`src/rtl/fifo_sync_param.sv`:
```
// Parametrised single-clock FIFO with selectable registered or first-word-fall-through read,
// fill count, programmable almost-full/almost-empty thresholds and sticky error flags.
module fifo_sync_param #(
    parameter int DATA_WIDTH    = 8,
    parameter int ADDR_WIDTH    = 4,
    parameter int FWFT          = 0,
    parameter int AFULL_THRESH  = 14,
    parameter int AEMPTY_THRESH = 2
) (
    input  logic                  i_clk,
    input  logic                  i_rstn,
    input  logic                  i_wr,
    input  logic [DATA_WIDTH-1:0] i_wdata,
    input  logic                  i_rd,
    output logic [DATA_WIDTH-1:0] o_rdata,
    output logic                  o_full,
    output logic                  o_empty,
    output logic                  o_almost_full,
    output logic                  o_almost_empty,
    output logic [ADDR_WIDTH:0]   o_fill,
    input  logic                  i_clr_err,
    output logic                  o_overflow,
    output logic                  o_underflow
);

    localparam int DEPTH = 1 << ADDR_WIDTH;
    localparam logic [ADDR_WIDTH:0] PTR_ONE  = {{ADDR_WIDTH{1'b0}}, 1'b1};
    localparam logic [ADDR_WIDTH:0] AFULL_T  = (ADDR_WIDTH + 1)'(AFULL_THRESH);
    localparam logic [ADDR_WIDTH:0] AEMPTY_T = (ADDR_WIDTH + 1)'(AEMPTY_THRESH);

    if (DATA_WIDTH < 1 || ADDR_WIDTH < 1 || AFULL_THRESH < 1 || AFULL_THRESH > DEPTH ||
        AEMPTY_THRESH < 0 || AEMPTY_THRESH > DEPTH - 1 || (FWFT != 0 && FWFT != 1))
    begin : g_param_err
        $error("fifo_sync_param: illegal parameter combination");
    end

    logic [DATA_WIDTH-1:0] mem_q [DEPTH];
    logic [ADDR_WIDTH:0]   wptr_q, wptr_d;
    logic [ADDR_WIDTH:0]   rptr_q, rptr_d;
    logic [ADDR_WIDTH:0]   fill_q, fill_d;
    logic                  full_q, full_d;
    logic                  empty_q, empty_d;
    logic                  afull_q, afull_d;
    logic                  aempty_q, aempty_d;
    logic                  ovf_q, ovf_d;
    logic                  udf_q, udf_d;
    logic                  rd_ok_s;
    logic                  wr_ok_s;

    // Accept decisions, next pointers/fill and next registered flags
    always_comb begin
        rd_ok_s = i_rd && !empty_q;
        // a pop in the same cycle frees the slot a full FIFO would otherwise refuse
        wr_ok_s = i_wr && (!full_q || rd_ok_s);

        wptr_d = wptr_q;
        rptr_d = rptr_q;
        fill_d = fill_q;

        if (wr_ok_s) begin
            wptr_d = wptr_q + PTR_ONE;
        end else begin
            wptr_d = wptr_q;
        end

        if (rd_ok_s) begin
            rptr_d = rptr_q + PTR_ONE;
        end else begin
            rptr_d = rptr_q;
        end

        case ({wr_ok_s, rd_ok_s})
            2'b10:   fill_d = fill_q + PTR_ONE;
            2'b01:   fill_d = fill_q - PTR_ONE;
            default: fill_d = fill_q;
        endcase

        full_d   = (wptr_d[ADDR_WIDTH] != rptr_d[ADDR_WIDTH]) &&
                   (wptr_d[ADDR_WIDTH-1:0] == rptr_d[ADDR_WIDTH-1:0]);
        empty_d  = (wptr_d == rptr_d);
        afull_d  = (fill_d >= AFULL_T);
        aempty_d = (fill_d <= AEMPTY_T);

        if (i_wr && !wr_ok_s) begin
            ovf_d = 1'b1;
        end else if (i_clr_err) begin
            ovf_d = 1'b0;
        end else begin
            ovf_d = ovf_q;
        end

        if (i_rd && !rd_ok_s) begin
            udf_d = 1'b1;
        end else if (i_clr_err) begin
            udf_d = 1'b0;
        end else begin
            udf_d = udf_q;
        end
    end

    // Pointer, fill, status and error registers
    always_ff @(posedge i_clk or negedge i_rstn) begin
        if (!i_rstn) begin
            wptr_q   <= {(ADDR_WIDTH + 1){1'b0}};
            rptr_q   <= {(ADDR_WIDTH + 1){1'b0}};
            fill_q   <= {(ADDR_WIDTH + 1){1'b0}};
            full_q   <= 1'b0;
            empty_q  <= 1'b1;
            afull_q  <= 1'b0;
            aempty_q <= 1'b1;
            ovf_q    <= 1'b0;
            udf_q    <= 1'b0;
        end else begin
            wptr_q   <= wptr_d;
            rptr_q   <= rptr_d;
            fill_q   <= fill_d;
            full_q   <= full_d;
            empty_q  <= empty_d;
            afull_q  <= afull_d;
            aempty_q <= aempty_d;
            ovf_q    <= ovf_d;
            udf_q    <= udf_d;
        end
    end

    // Storage array, deliberately without reset
    always_ff @(posedge i_clk) begin
        if (wr_ok_s) begin
            mem_q[wptr_q[ADDR_WIDTH-1:0]] <= i_wdata;
        end
    end

    if (FWFT == 1) begin : g_fwft
        // head is visible directly; forced to zero while empty so it stays stable
        assign o_rdata = empty_q ? {DATA_WIDTH{1'b0}} : mem_q[rptr_q[ADDR_WIDTH-1:0]];
    end else begin : g_std
        logic [DATA_WIDTH-1:0] rdata_q, rdata_d;

        // Load the popped word, hold otherwise
        always_comb begin
            if (rd_ok_s) begin
                rdata_d = mem_q[rptr_q[ADDR_WIDTH-1:0]];
            end else begin
                rdata_d = rdata_q;
            end
        end

        // Registered read data
        always_ff @(posedge i_clk or negedge i_rstn) begin
            if (!i_rstn) begin
                rdata_q <= {DATA_WIDTH{1'b0}};
            end else begin
                rdata_q <= rdata_d;
            end
        end

        assign o_rdata = rdata_q;
    end

    assign o_full         = full_q;
    assign o_empty        = empty_q;
    assign o_almost_full  = afull_q;
    assign o_almost_empty = aempty_q;
    assign o_fill         = fill_q;
    assign o_overflow     = ovf_q;
    assign o_underflow    = udf_q;

    fifo_sync_param_chk #(.ADDR_WIDTH(ADDR_WIDTH)) u_chk (
        .i_clk   (i_clk),
        .i_rstn  (i_rstn),
        .i_wptr  (wptr_q),
        .i_rptr  (rptr_q),
        .i_fill  (fill_q),
        .i_full  (full_q),
        .i_empty (empty_q)
    );

endmodule

// Structural invariants of the FIFO occupancy bookkeeping.
module fifo_sync_param_chk #(
    parameter int ADDR_WIDTH = 4
) (
    input logic                i_clk,
    input logic                i_rstn,
    input logic [ADDR_WIDTH:0] i_wptr,
    input logic [ADDR_WIDTH:0] i_rptr,
    input logic [ADDR_WIDTH:0] i_fill,
    input logic                i_full,
    input logic                i_empty
);

    logic [ADDR_WIDTH:0] diff_s;
    assign diff_s = i_wptr - i_rptr;

    a_fill_matches_ptrs: assert property (@(posedge i_clk) disable iff (!i_rstn)
        i_fill == diff_s);

    a_not_full_and_empty: assert property (@(posedge i_clk) disable iff (!i_rstn)
        !(i_full && i_empty));

endmodule

```
`config.mk`:
```
export PLATFORM = asap7
export DESIGN_NAME = fifo_sync_param
export DESIGN_NICKNAME = d
export VERILOG_FILES = /design/src/rtl/fifo_sync_param.sv
export SDC_FILE = /design/constraint.sdc
export NUM_CORES = 1
export LEC_CHECK = 0
export BUFFER_PORTS_ARGS = -buffer_cell BUFx2_ASAP7_75t_R
export CAP_MARGIN = 0
export CORE_MARGIN = 1
export CORE_UTILIZATION = 62
export CORNER = TC
export CTS_CLUSTER_DIAMETER = 20
export DETAILED_ROUTE_END_ITERATION = 16
export PLACE_DENSITY = 0.81
export REMOVE_ABC_BUFFERS = 1
export SYNTH_ARGS = -nofsm -noshare
export SYNTH_HDL_FRONTEND = slang
export SYNTH_SLANG_ARGS = --single-unit
```
`constraint.sdc`:
```
# times in ps, capacitances in fF
create_clock -name i_clk -period 460 [get_ports i_clk]
set_clock_uncertainty 15 [all_clocks]
set_input_delay 115 -clock i_clk [delete_from_list [all_inputs] [get_ports i_clk]]
set_output_delay 115 -clock i_clk [all_outputs]
set_load 2 [all_outputs]
```
### After elaboration in Yosys (flattened, before gate mapping)

Memory sizes are Yosys's and may differ from the RTL's. A register that Yosys moved wholly into a read port is not among the register bits.
Index checks and enable logic that the tools add are counted.

* register bits: 21
* output and inout port bits: 19
* bits in writable memories: 128
* bits of input ports: 13
* logic and storage cells: 42
* memories kept: 1

* order comparisons: 2
* muxes and demuxes: 8
* add/subtract/negate cells: 4
* eq/ne operators: 5
* reduce and logical (&&, ||, !) cells: 13

Memories
* mem_q: depth 16, bits a word 8, read ports 1, clocked after memory_dff 1, wr ports 1, line 37 `logic [DATA_WIDTH-1:0] mem_q [DEPTH];`

Operators with widths (number)
* 5-bit by 1-bit adder with 5-bit output, second input constant: 3
* 5-bit 2-to-1 mux: 2
* 5-bit one-hot mux with 2 select lines: 1
* 5-bit == test: 1
* 5-bit by 4-bit >= comparator with 1-bit output, second input constant: 1
* 5-bit by 2-bit <= comparator with 1-bit output, second input constant: 1
* 1-bit logical AND: 5
* 1-bit zero test: 5
* 1-bit 2-to-1 mux: 5
* 5-bit by 1-bit subtractor with 5-bit output, second input constant: 1
* 4-bit == test: 1
* 2-bit nonzero test: 2
* 2-bit by 1-bit == test with 1-bit output, second input constant: 1
* 2-bit == test, second input constant: 1
* 1-bit logical OR: 1
* 1-bit != test: 1

### Depth between registers and ports, before layout

Gate-level depths: netlist (run 1).

* depth in word-level cells: 7
* depth in mapped cells: 9
* mapped depth without buffers: 9

### Worst setup path after synthesis (run 1)

Ideal clock, no wire load.

* kind: input to register
* start: input port i_wr
* end: register afull_q (netlist: o_almost_full)
* setup slack: 87.1 ps
* stages on the path: 9
* required time: 426.0 ps
* setup time: 19.0 ps
* arrival time: 338.9 ps
* cell sequence: BUFx3 -> NOR2x2 -> FAx1 -> INVx1 -> AND5x1 -> AO21x1 -> XNOR2x2 -> INVx1 -> AO31x2

* word-level cells in the longest chain between the ends: 4

Ends and longest elaborated chain
* from (decl): line 12 `input logic i_wr,`
* 1-bit logical AND *: line 54 `wr_ok_s = i_wr && (!full_q || rd_ok_s);`
* 2-bit by 1-bit == test with 1-bit output or 2-bit == test (tied branches): line 72 `case ({wr_ok_s, rd_ok_s})`
* 5-bit one-hot mux with 2 select lines *: line 72
* net fill_d[4]: line 40 `logic [ADDR_WIDTH:0] fill_q, fill_d;`
* 5-bit by 4-bit >= comparator with 1-bit output *: line 81 `afull_d = (fill_d >= AFULL_T);`
* net afull_d: line 43 `logic afull_q, afull_d;`
* to (signal assigned): line 119 `afull_q <= afull_d;`
* to (decl): line 43

The timed path passes the listed nets; every way through them passes the cells marked *.
A chain may end at the register's enable or synchronous reset.

==> results of run 1 <==
==> cell type report <==
type / instances / area (um^2)
clock buffer: 26 / 5.41
clock inverter: 5 / 0.423
fill: 848 / 54.5
inverter: 97 / 4.26
multi-input combinational: 503 / 51.4
sequential: 157 / 48.3
tap: 96 / 2.80
tie: 29 / 1.27
timing repair buffer: 39 / 3.08
==> sequential cells by signal, summed over array words and instances, names as in the netlist <==
register,count
o_almost_empty,1
o_full,1
mem_q,128
o_underflow,1
o_almost_full,1
wptr_q,5
o_rdata,8
o_fill,5
rptr_q,5
o_empty,1
o_overflow,1
==> kinds of logic after synthesis <==
group	after synthesis	synth area share (%)
buffers and inverters	155	8.94
AND/OR/NAND/NOR	244	20.4
adder cells (fa/ha/maj)	1	0.186
flip-flops	157	44.1
AO/OA/AOI/OAI	242	24.0
XOR/XNOR	16	2.36
other	1	0.0399
==> metrics by stage <==
| stage | cells | area, um^2 | power, mW |
|---|---|---|---|
| after floorplan | 786 | 105 | 1.79 |
| after global placement | 921 | 111 | 1.89 |
| after detailed placement | 921 | 111 | 1.90 |
| after CTS | 952 | 117 | 2.30 |
| after global routing | 952 | 117 | 2.37 |
| final | 952 | 117 | 2.31 |
==> worst max-delay path, stage by stage (launching register included) <==
cell and delay, ps:
DFFASRHQNx1 101, INVx1 110, OA211x2 87, OA33x2 44
AOI21x1 15, AOI21x1 12
==> report_power, final <==
group	switching, mW	internal [mW]	total (mW)
registers	0.156	0.760	0.915
logic	0.471	0.520	0.991
clock network	0.155	0.248	0.403
==> Yosys cell counts, drive strengths merged, types with 16 or more instances <==
master,count
DFFASRHQN,29
AO21,54
DFFHQN,128
OA33,16
OA21,78
BUF,58
AND3,25
AOI21,18
INV,97
NAND2,152
NOR2,31
OA211,66
==> cell usage in the layout (no fill, tap or decap), types with 5 or more instances in the layout <==
master / Yosys / final
AND2x2: 5 / 5
OR3x1: 8 / 8
AND3x1: 25 / 25
AOI21x1: 18 / 18
AND4x1: 6 / 6
DFFASRHQNx1: 29 / 29
OA33x2: 16 / 16
XNOR2x2: 11 / 11
OA211x2: 66 / 66
BUFx3: 12 / 6
TIEHIx1: 1 / 29
NOR2x1: 30 / 30
BUFx10: 0 / 20
INVx1: 96 / 96
AO21x1: 53 / 53
NAND2x1: 148 / 148
DFFHQNx1: 128 / 128
OA21x2: 78 / 78
BUFx2: 28 / 31
==> how the worst min path moves through the flow <==
stage	start	slack [ps]	to	cells after the start
floorplan	o_rdata[0]	41	o_rdata[0]	1
global placement	o_rdata[4]	46	o_rdata[4]	1
detailed placement	o_rdata[1]	45	o_rdata[1]	1
CTS	i_rstn	35	o_almost_full	1
global route	i_rstn	32	o_fill[2]	1
finish	i_rstn	33	o_almost_full	1
==> routing by layer <==
layer	global-route usage [%]	up-vias
M5	2.85	0
M4	2.50	33
M3	23.1	449
M2	24.2	3999
M7	0	-
M1	-	2763
M6	0	0
==> key figures, run 1 <==
Run status
  – Status: complete, no violations

Setup path
  – Worst R2R Start: rptr_q[0]
  – Critical Path Start: rptr_q[0]
  – Worst setup path end: o_rdata[3]
  – Worst Setup Path Type: register to register
  – RR Endpoint: o_rdata[3]
  – R2R depth: 5
  – Worst EP required: 521 ps
  – Data arrival time of the critical path: 464 ps
  – CP startpoint kind: register
  – Crit end category: register
  – Max FO, Critical Path: 33
  – R2R setup slack: 57 ps

Clock tree
  – PostCTS Resize Cnt: 0
  – Root Driver: BUFx4
  – Worst-path clk slew: 16 ps
  – Post-CTS Hold Fix Bufs: 0
  – Post-CTS setup buffers: 0
  – TritonCTS clock tree: done
  – Clock Sinks: 157
  – Clk buf depth: 2
  – Worst skew pair latency: 86 ps
  – CTS buffer count: 17
  – H-Tree Depth: 4

GRT
  – Global route total overflow: 0
  – Vias in the first global route: 6,546
  – Largest net degree at the start of global routing: 67
  – Overall Global Routing Usage: 10.9%
  – First-pass GRT wire length: between 3000 and 4000 um

Synthesis
  – Syn Inst Count: approximately 820
  – Syn avg cell area: around 0.13 um^2
  – Yosys warns: 1
  – Synth area leader: DFFHQNx1
  – Yosys top cell area share: 34.1%
  – Post-synthesis sequential element count: ~160
  – Synth unique cells: roughly 40
  – Synth Flop Type: DFFHQNx1
  – Synth area leaders: DFFHQNx1 34%, NAND2x1 12%, DFFASRHQNx1 10%
  – Cell Area, Synth: ~110 um^2
  – Asr flop ratio synth: 18.5%
  – Sequential area share after synthesis: 44.1%

Drt
  – WL M2: 717 um
  – DRC viols: 0
  – 1st-iter DRT viols: 221
  – Via count: just over 7,000
  – DR WL M3: ~1100 um
  – Wire per inst: 2.13 um
  – Final WL: a little over 2000 um
  – M4 WL post-DR: 209 um
  – Via-to-Cell Ratio: 7.61
  – Drt pass-1 iters: 4
  – Max layer used: M5
  – Final antenna-violating net count: 0

Finish
  – ANT cells: 0
  – Synthesis-to-layout area growth: 6.75%
  – Ratio of cells with drive above 1 in the final layout: 31.2%
  – Nets: 858
  – Core Util, Final: 68.2%

Power
  – Leakage power: 91.2 nW
  – Max VDD drop: 0.00488 V
  – Pwr per Cell Area: 19,700 nW/um^2

Place
  – RePlAce Congestion: 0.552
  – Hpwl dp: 1340 um
  – Port bufs: 31
  – Place WS: 39.4 ps

Floorplanning
  – Initial Utilization: 63.9%
  – I/O Pins: 32
  – Die ar.: 234 um^2
  – FP Rows: 48
  – Core area: about 170 um^2
  – Width of the die: 15.3 um
  – Die Height: 15.3 um

STA
  – Final Hold Vio Count: 0
  – Worst relative slew slack: between 30% and 40%
  – Final Max Slew Viols: 0
  – Setup TNS: 0 ps
  – Worst slew pin tran: 218 ps
  – Fin crit share: 87.7%
  – Hold Worst Slack: 33.1 ps
  – RSZ-0062 raised after global routing: no
  – Setup ws final: about 57 ps
  – Final Setup Violations: 0
  – Tmin final: 403 ps
  – Maximum clock frequency: 2480 MHz

Worst hold path
  – Hold Crit Class: input pin to async pin

Flow run
  – Max_cap viols: 0
Power figures use the tool's default switching activity.
==> inputs of run 2 (changes only) <==
--- a/config.mk
+++ b/config.mk
@@ -5,7 +5,7 @@
 export SDC_FILE = /design/constraint.sdc
 export NUM_CORES = 1
 export LEC_CHECK = 0
-export BUFFER_PORTS_ARGS = -buffer_cell BUFx2_ASAP7_75t_R
+export BUFFER_PORTS_ARGS = -buffer_cell BUFx4_ASAP7_75t_R
 export CAP_MARGIN = 0
 export CORE_MARGIN = 1
 export CORE_UTILIZATION = 62
@@ -14,6 +14,7 @@
 export DETAILED_ROUTE_END_ITERATION = 16
 export PLACE_DENSITY = 0.81
 export REMOVE_ABC_BUFFERS = 1
+export SKIP_CTS_REPAIR_TIMING = 1
 export SYNTH_ARGS = -nofsm -noshare
 export SYNTH_HDL_FRONTEND = slang
 export SYNTH_SLANG_ARGS = --single-unit
==> key figures, run 2 (same netlist as run 1, synthesis figures left out) <==
Setup path
  – Crit end category: register
  – Data arrival time of the critical path: between 400 and 500 ps
  – Max FO, Critical Path: 9
  – Worst Setup Path Type: register to register
  – Worst EP required: between 500 and 600 ps
  – R2R setup slack: 93 ps
  – CP startpoint kind: register

Power
  – Clk pwr share: between 10% and 20%
  – Net switching power figure: between 0.7 and 0.8 mW
  – Net Sw Frac: 33.3%
  – Max VDD drop: 0.00521 V
  – Pwr per Cell Area: 19,700 nW/um^2
  – Pint: about 1.6 mW
  – Sequential Power Share: 38.9%
  – Leakage power: 93.5 nW
  – Logic pwr share: 43.2%

Place
  – # placed instances: approximately 920
  – Dpl cell area: 112 um^2
  – Port bufs: 31
  – RePlAce Congestion: 0.566
  – Hpwl dp: 1320 um

Drt
  – 1st-iter DRT viols: roughly 210
  – Via-to-Cell Ratio: 7.46
  – WL M2: approximately 750 um
  – Drt pass-1 iters: 4
  – DRC viols: 0
  – Final antenna-violating net count: 0
  – Wire per inst: approximately 2.1 um
  – Via count: 7,105
  – DR WL M3: 1020 um
  – M4 WL post-DR: 172 um
  – Final WL: 1990 um

Worst hold path
  – Hold Crit Class: input pin to async pin

Finish
  – ANT cells: 0
  – Core Util, Final: 68.9%
  – Largest register FFs: between 100 and 150
  – Non-filler cells, final: between 900 and 1,000
  – Most frequent cells in the layout: 148 x NAND2x1, 128 x DFFHQNx1, 96 x INVx1
  – Ratio of cells with drive above 1 in the final layout: 31.3%
  – Synthesis-to-layout area growth: 7.82%
  – Nets: 858
  – Fin area: 118 um^2
  – Most common cell after layout, fill and taps aside: NAND2x1

Clock tree
  – Clk buf depth: 2
  – CTS buffer count: 17
  – Worst skew pair latency: approximately 87 ps
  – Root Driver: BUFx4
  – Worst-path clk slew: roughly 16 ps
  – H-Tree Depth: 4
  – TritonCTS clock tree: done
  – Clock Sinks: between 150 and 200

STA
  – Final Setup Violations: 0
  – Final Hold Vio Count: 0
  – Maximum clock frequency: ~2700 MHz
  – Worst relative slew slack: 36.5%
  – Final Max Slew Viols: 0
  – Fin crit share: 79.9%
  – Worst slew pin tran: ~200 ps
  – Tmin final: 367 ps
  – RSZ-0062 raised after global routing: no

Floorplanning
  – Core area: 171 um^2
  – Initial Utilization: 63.9%
  – Width of the die: 15.3 um
  – Die ar.: approximately 230 um^2
  – Die Height: 15.3 um
  – I/O Pins: 32
  – FP Rows: 48

GRT
  – Global route total overflow: 0
  – First-pass GRT wire length: 3190 um
  – Vias in the first global route: between 6,000 and 7,000
  – Overall Global Routing Usage: 10.7%
  – Largest net degree at the start of global routing: 69

Run status
  – Status: complete, no violations

Flow run
  – Max_cap viols: 0
-- run 2: cell count changes in the layout (fill, tap and decap cells not counted), sizes merged --
| cell | previous run | this run |
|---|---|---|
| BUF | 65 | 67 |
| INV | 102 | 101 |
-- run 2: worst max-delay path, stage by stage (launching register included) --
cell and delay [ps]:
DFFASRHQNx1 81, NAND2x2 38, NOR2x2 30, FAx1 39, AND5x1 47, AO21x1 22, XNOR2x2 37, INVx1 14
AO31x2 27
-- run 2: final timing paths --
kind / startpoint / endpoint / cells after the start
setup / recovery: o_empty / o_almost_full / 8
min in group i_clk: o_rdata[3] / o_rdata[3] / 1
max in group asynchronous: i_rstn / o_empty / 1
hold reg to reg: o_rdata[3] / o_rdata[3] / 1
setup reg to reg: o_empty / o_almost_full / 8
hold / removal: i_rstn / o_almost_full / 1
-- run 2: metrics by stage --
step / power, mW / setup slack [ps] / TNS [ps] / hold slack, ps
floorplan: 1.79 / -215 / -2571 / 41.1
global placement: 1.90 / 48.6 / 0 / 45.4
detailed placement: 1.92 / 40.5 / 0 / 45.0
CTS: 2.33 / 92.2 / 0 / 24.6
global route: 2.40 / 81.1 / 0 / 15.5
finish: 2.33 / 92.6 / 0 / 19.9
-- run 2: layout make-up --
class / instances / area, um^2
Clock buffer: 28 / 5.76
Fill cell: 829 / 53.3
Multi-Input combinational cell: 503 / 51.4
Sequential cell: 157 / 48.3
Tie cell: 29 / 1.27
Tap cell: 96 / 2.80
Timing Repair Buffer: 39 / 3.98
Clock inverter: 4 / 0.350
Inverter: 97 / 4.26
-- run 2: power by group through the flow --
stage               registers (mW)  logic [mW]  clock network [mW]
floorplan                    0.962       0.824                   0
global placement             0.917       0.983                   0
detailed placement           0.919       0.998                   0
CTS                          0.908        1.00               0.418
global route                 0.919        1.05               0.431
finish                       0.908        1.01               0.416
-- run 2: metal layers --
| metal | global-route usage [%] | vias up |
|---|---|---|
| M1 | - | 2763 |
| M2 | 24.4 | 3902 |
| M3 | 22.6 | 395 |
| M4 | 2.33 | 43 |
| M5 | 2.76 | 2 |
| M6 | 0 | 0 |
| M7 | 0 | - |
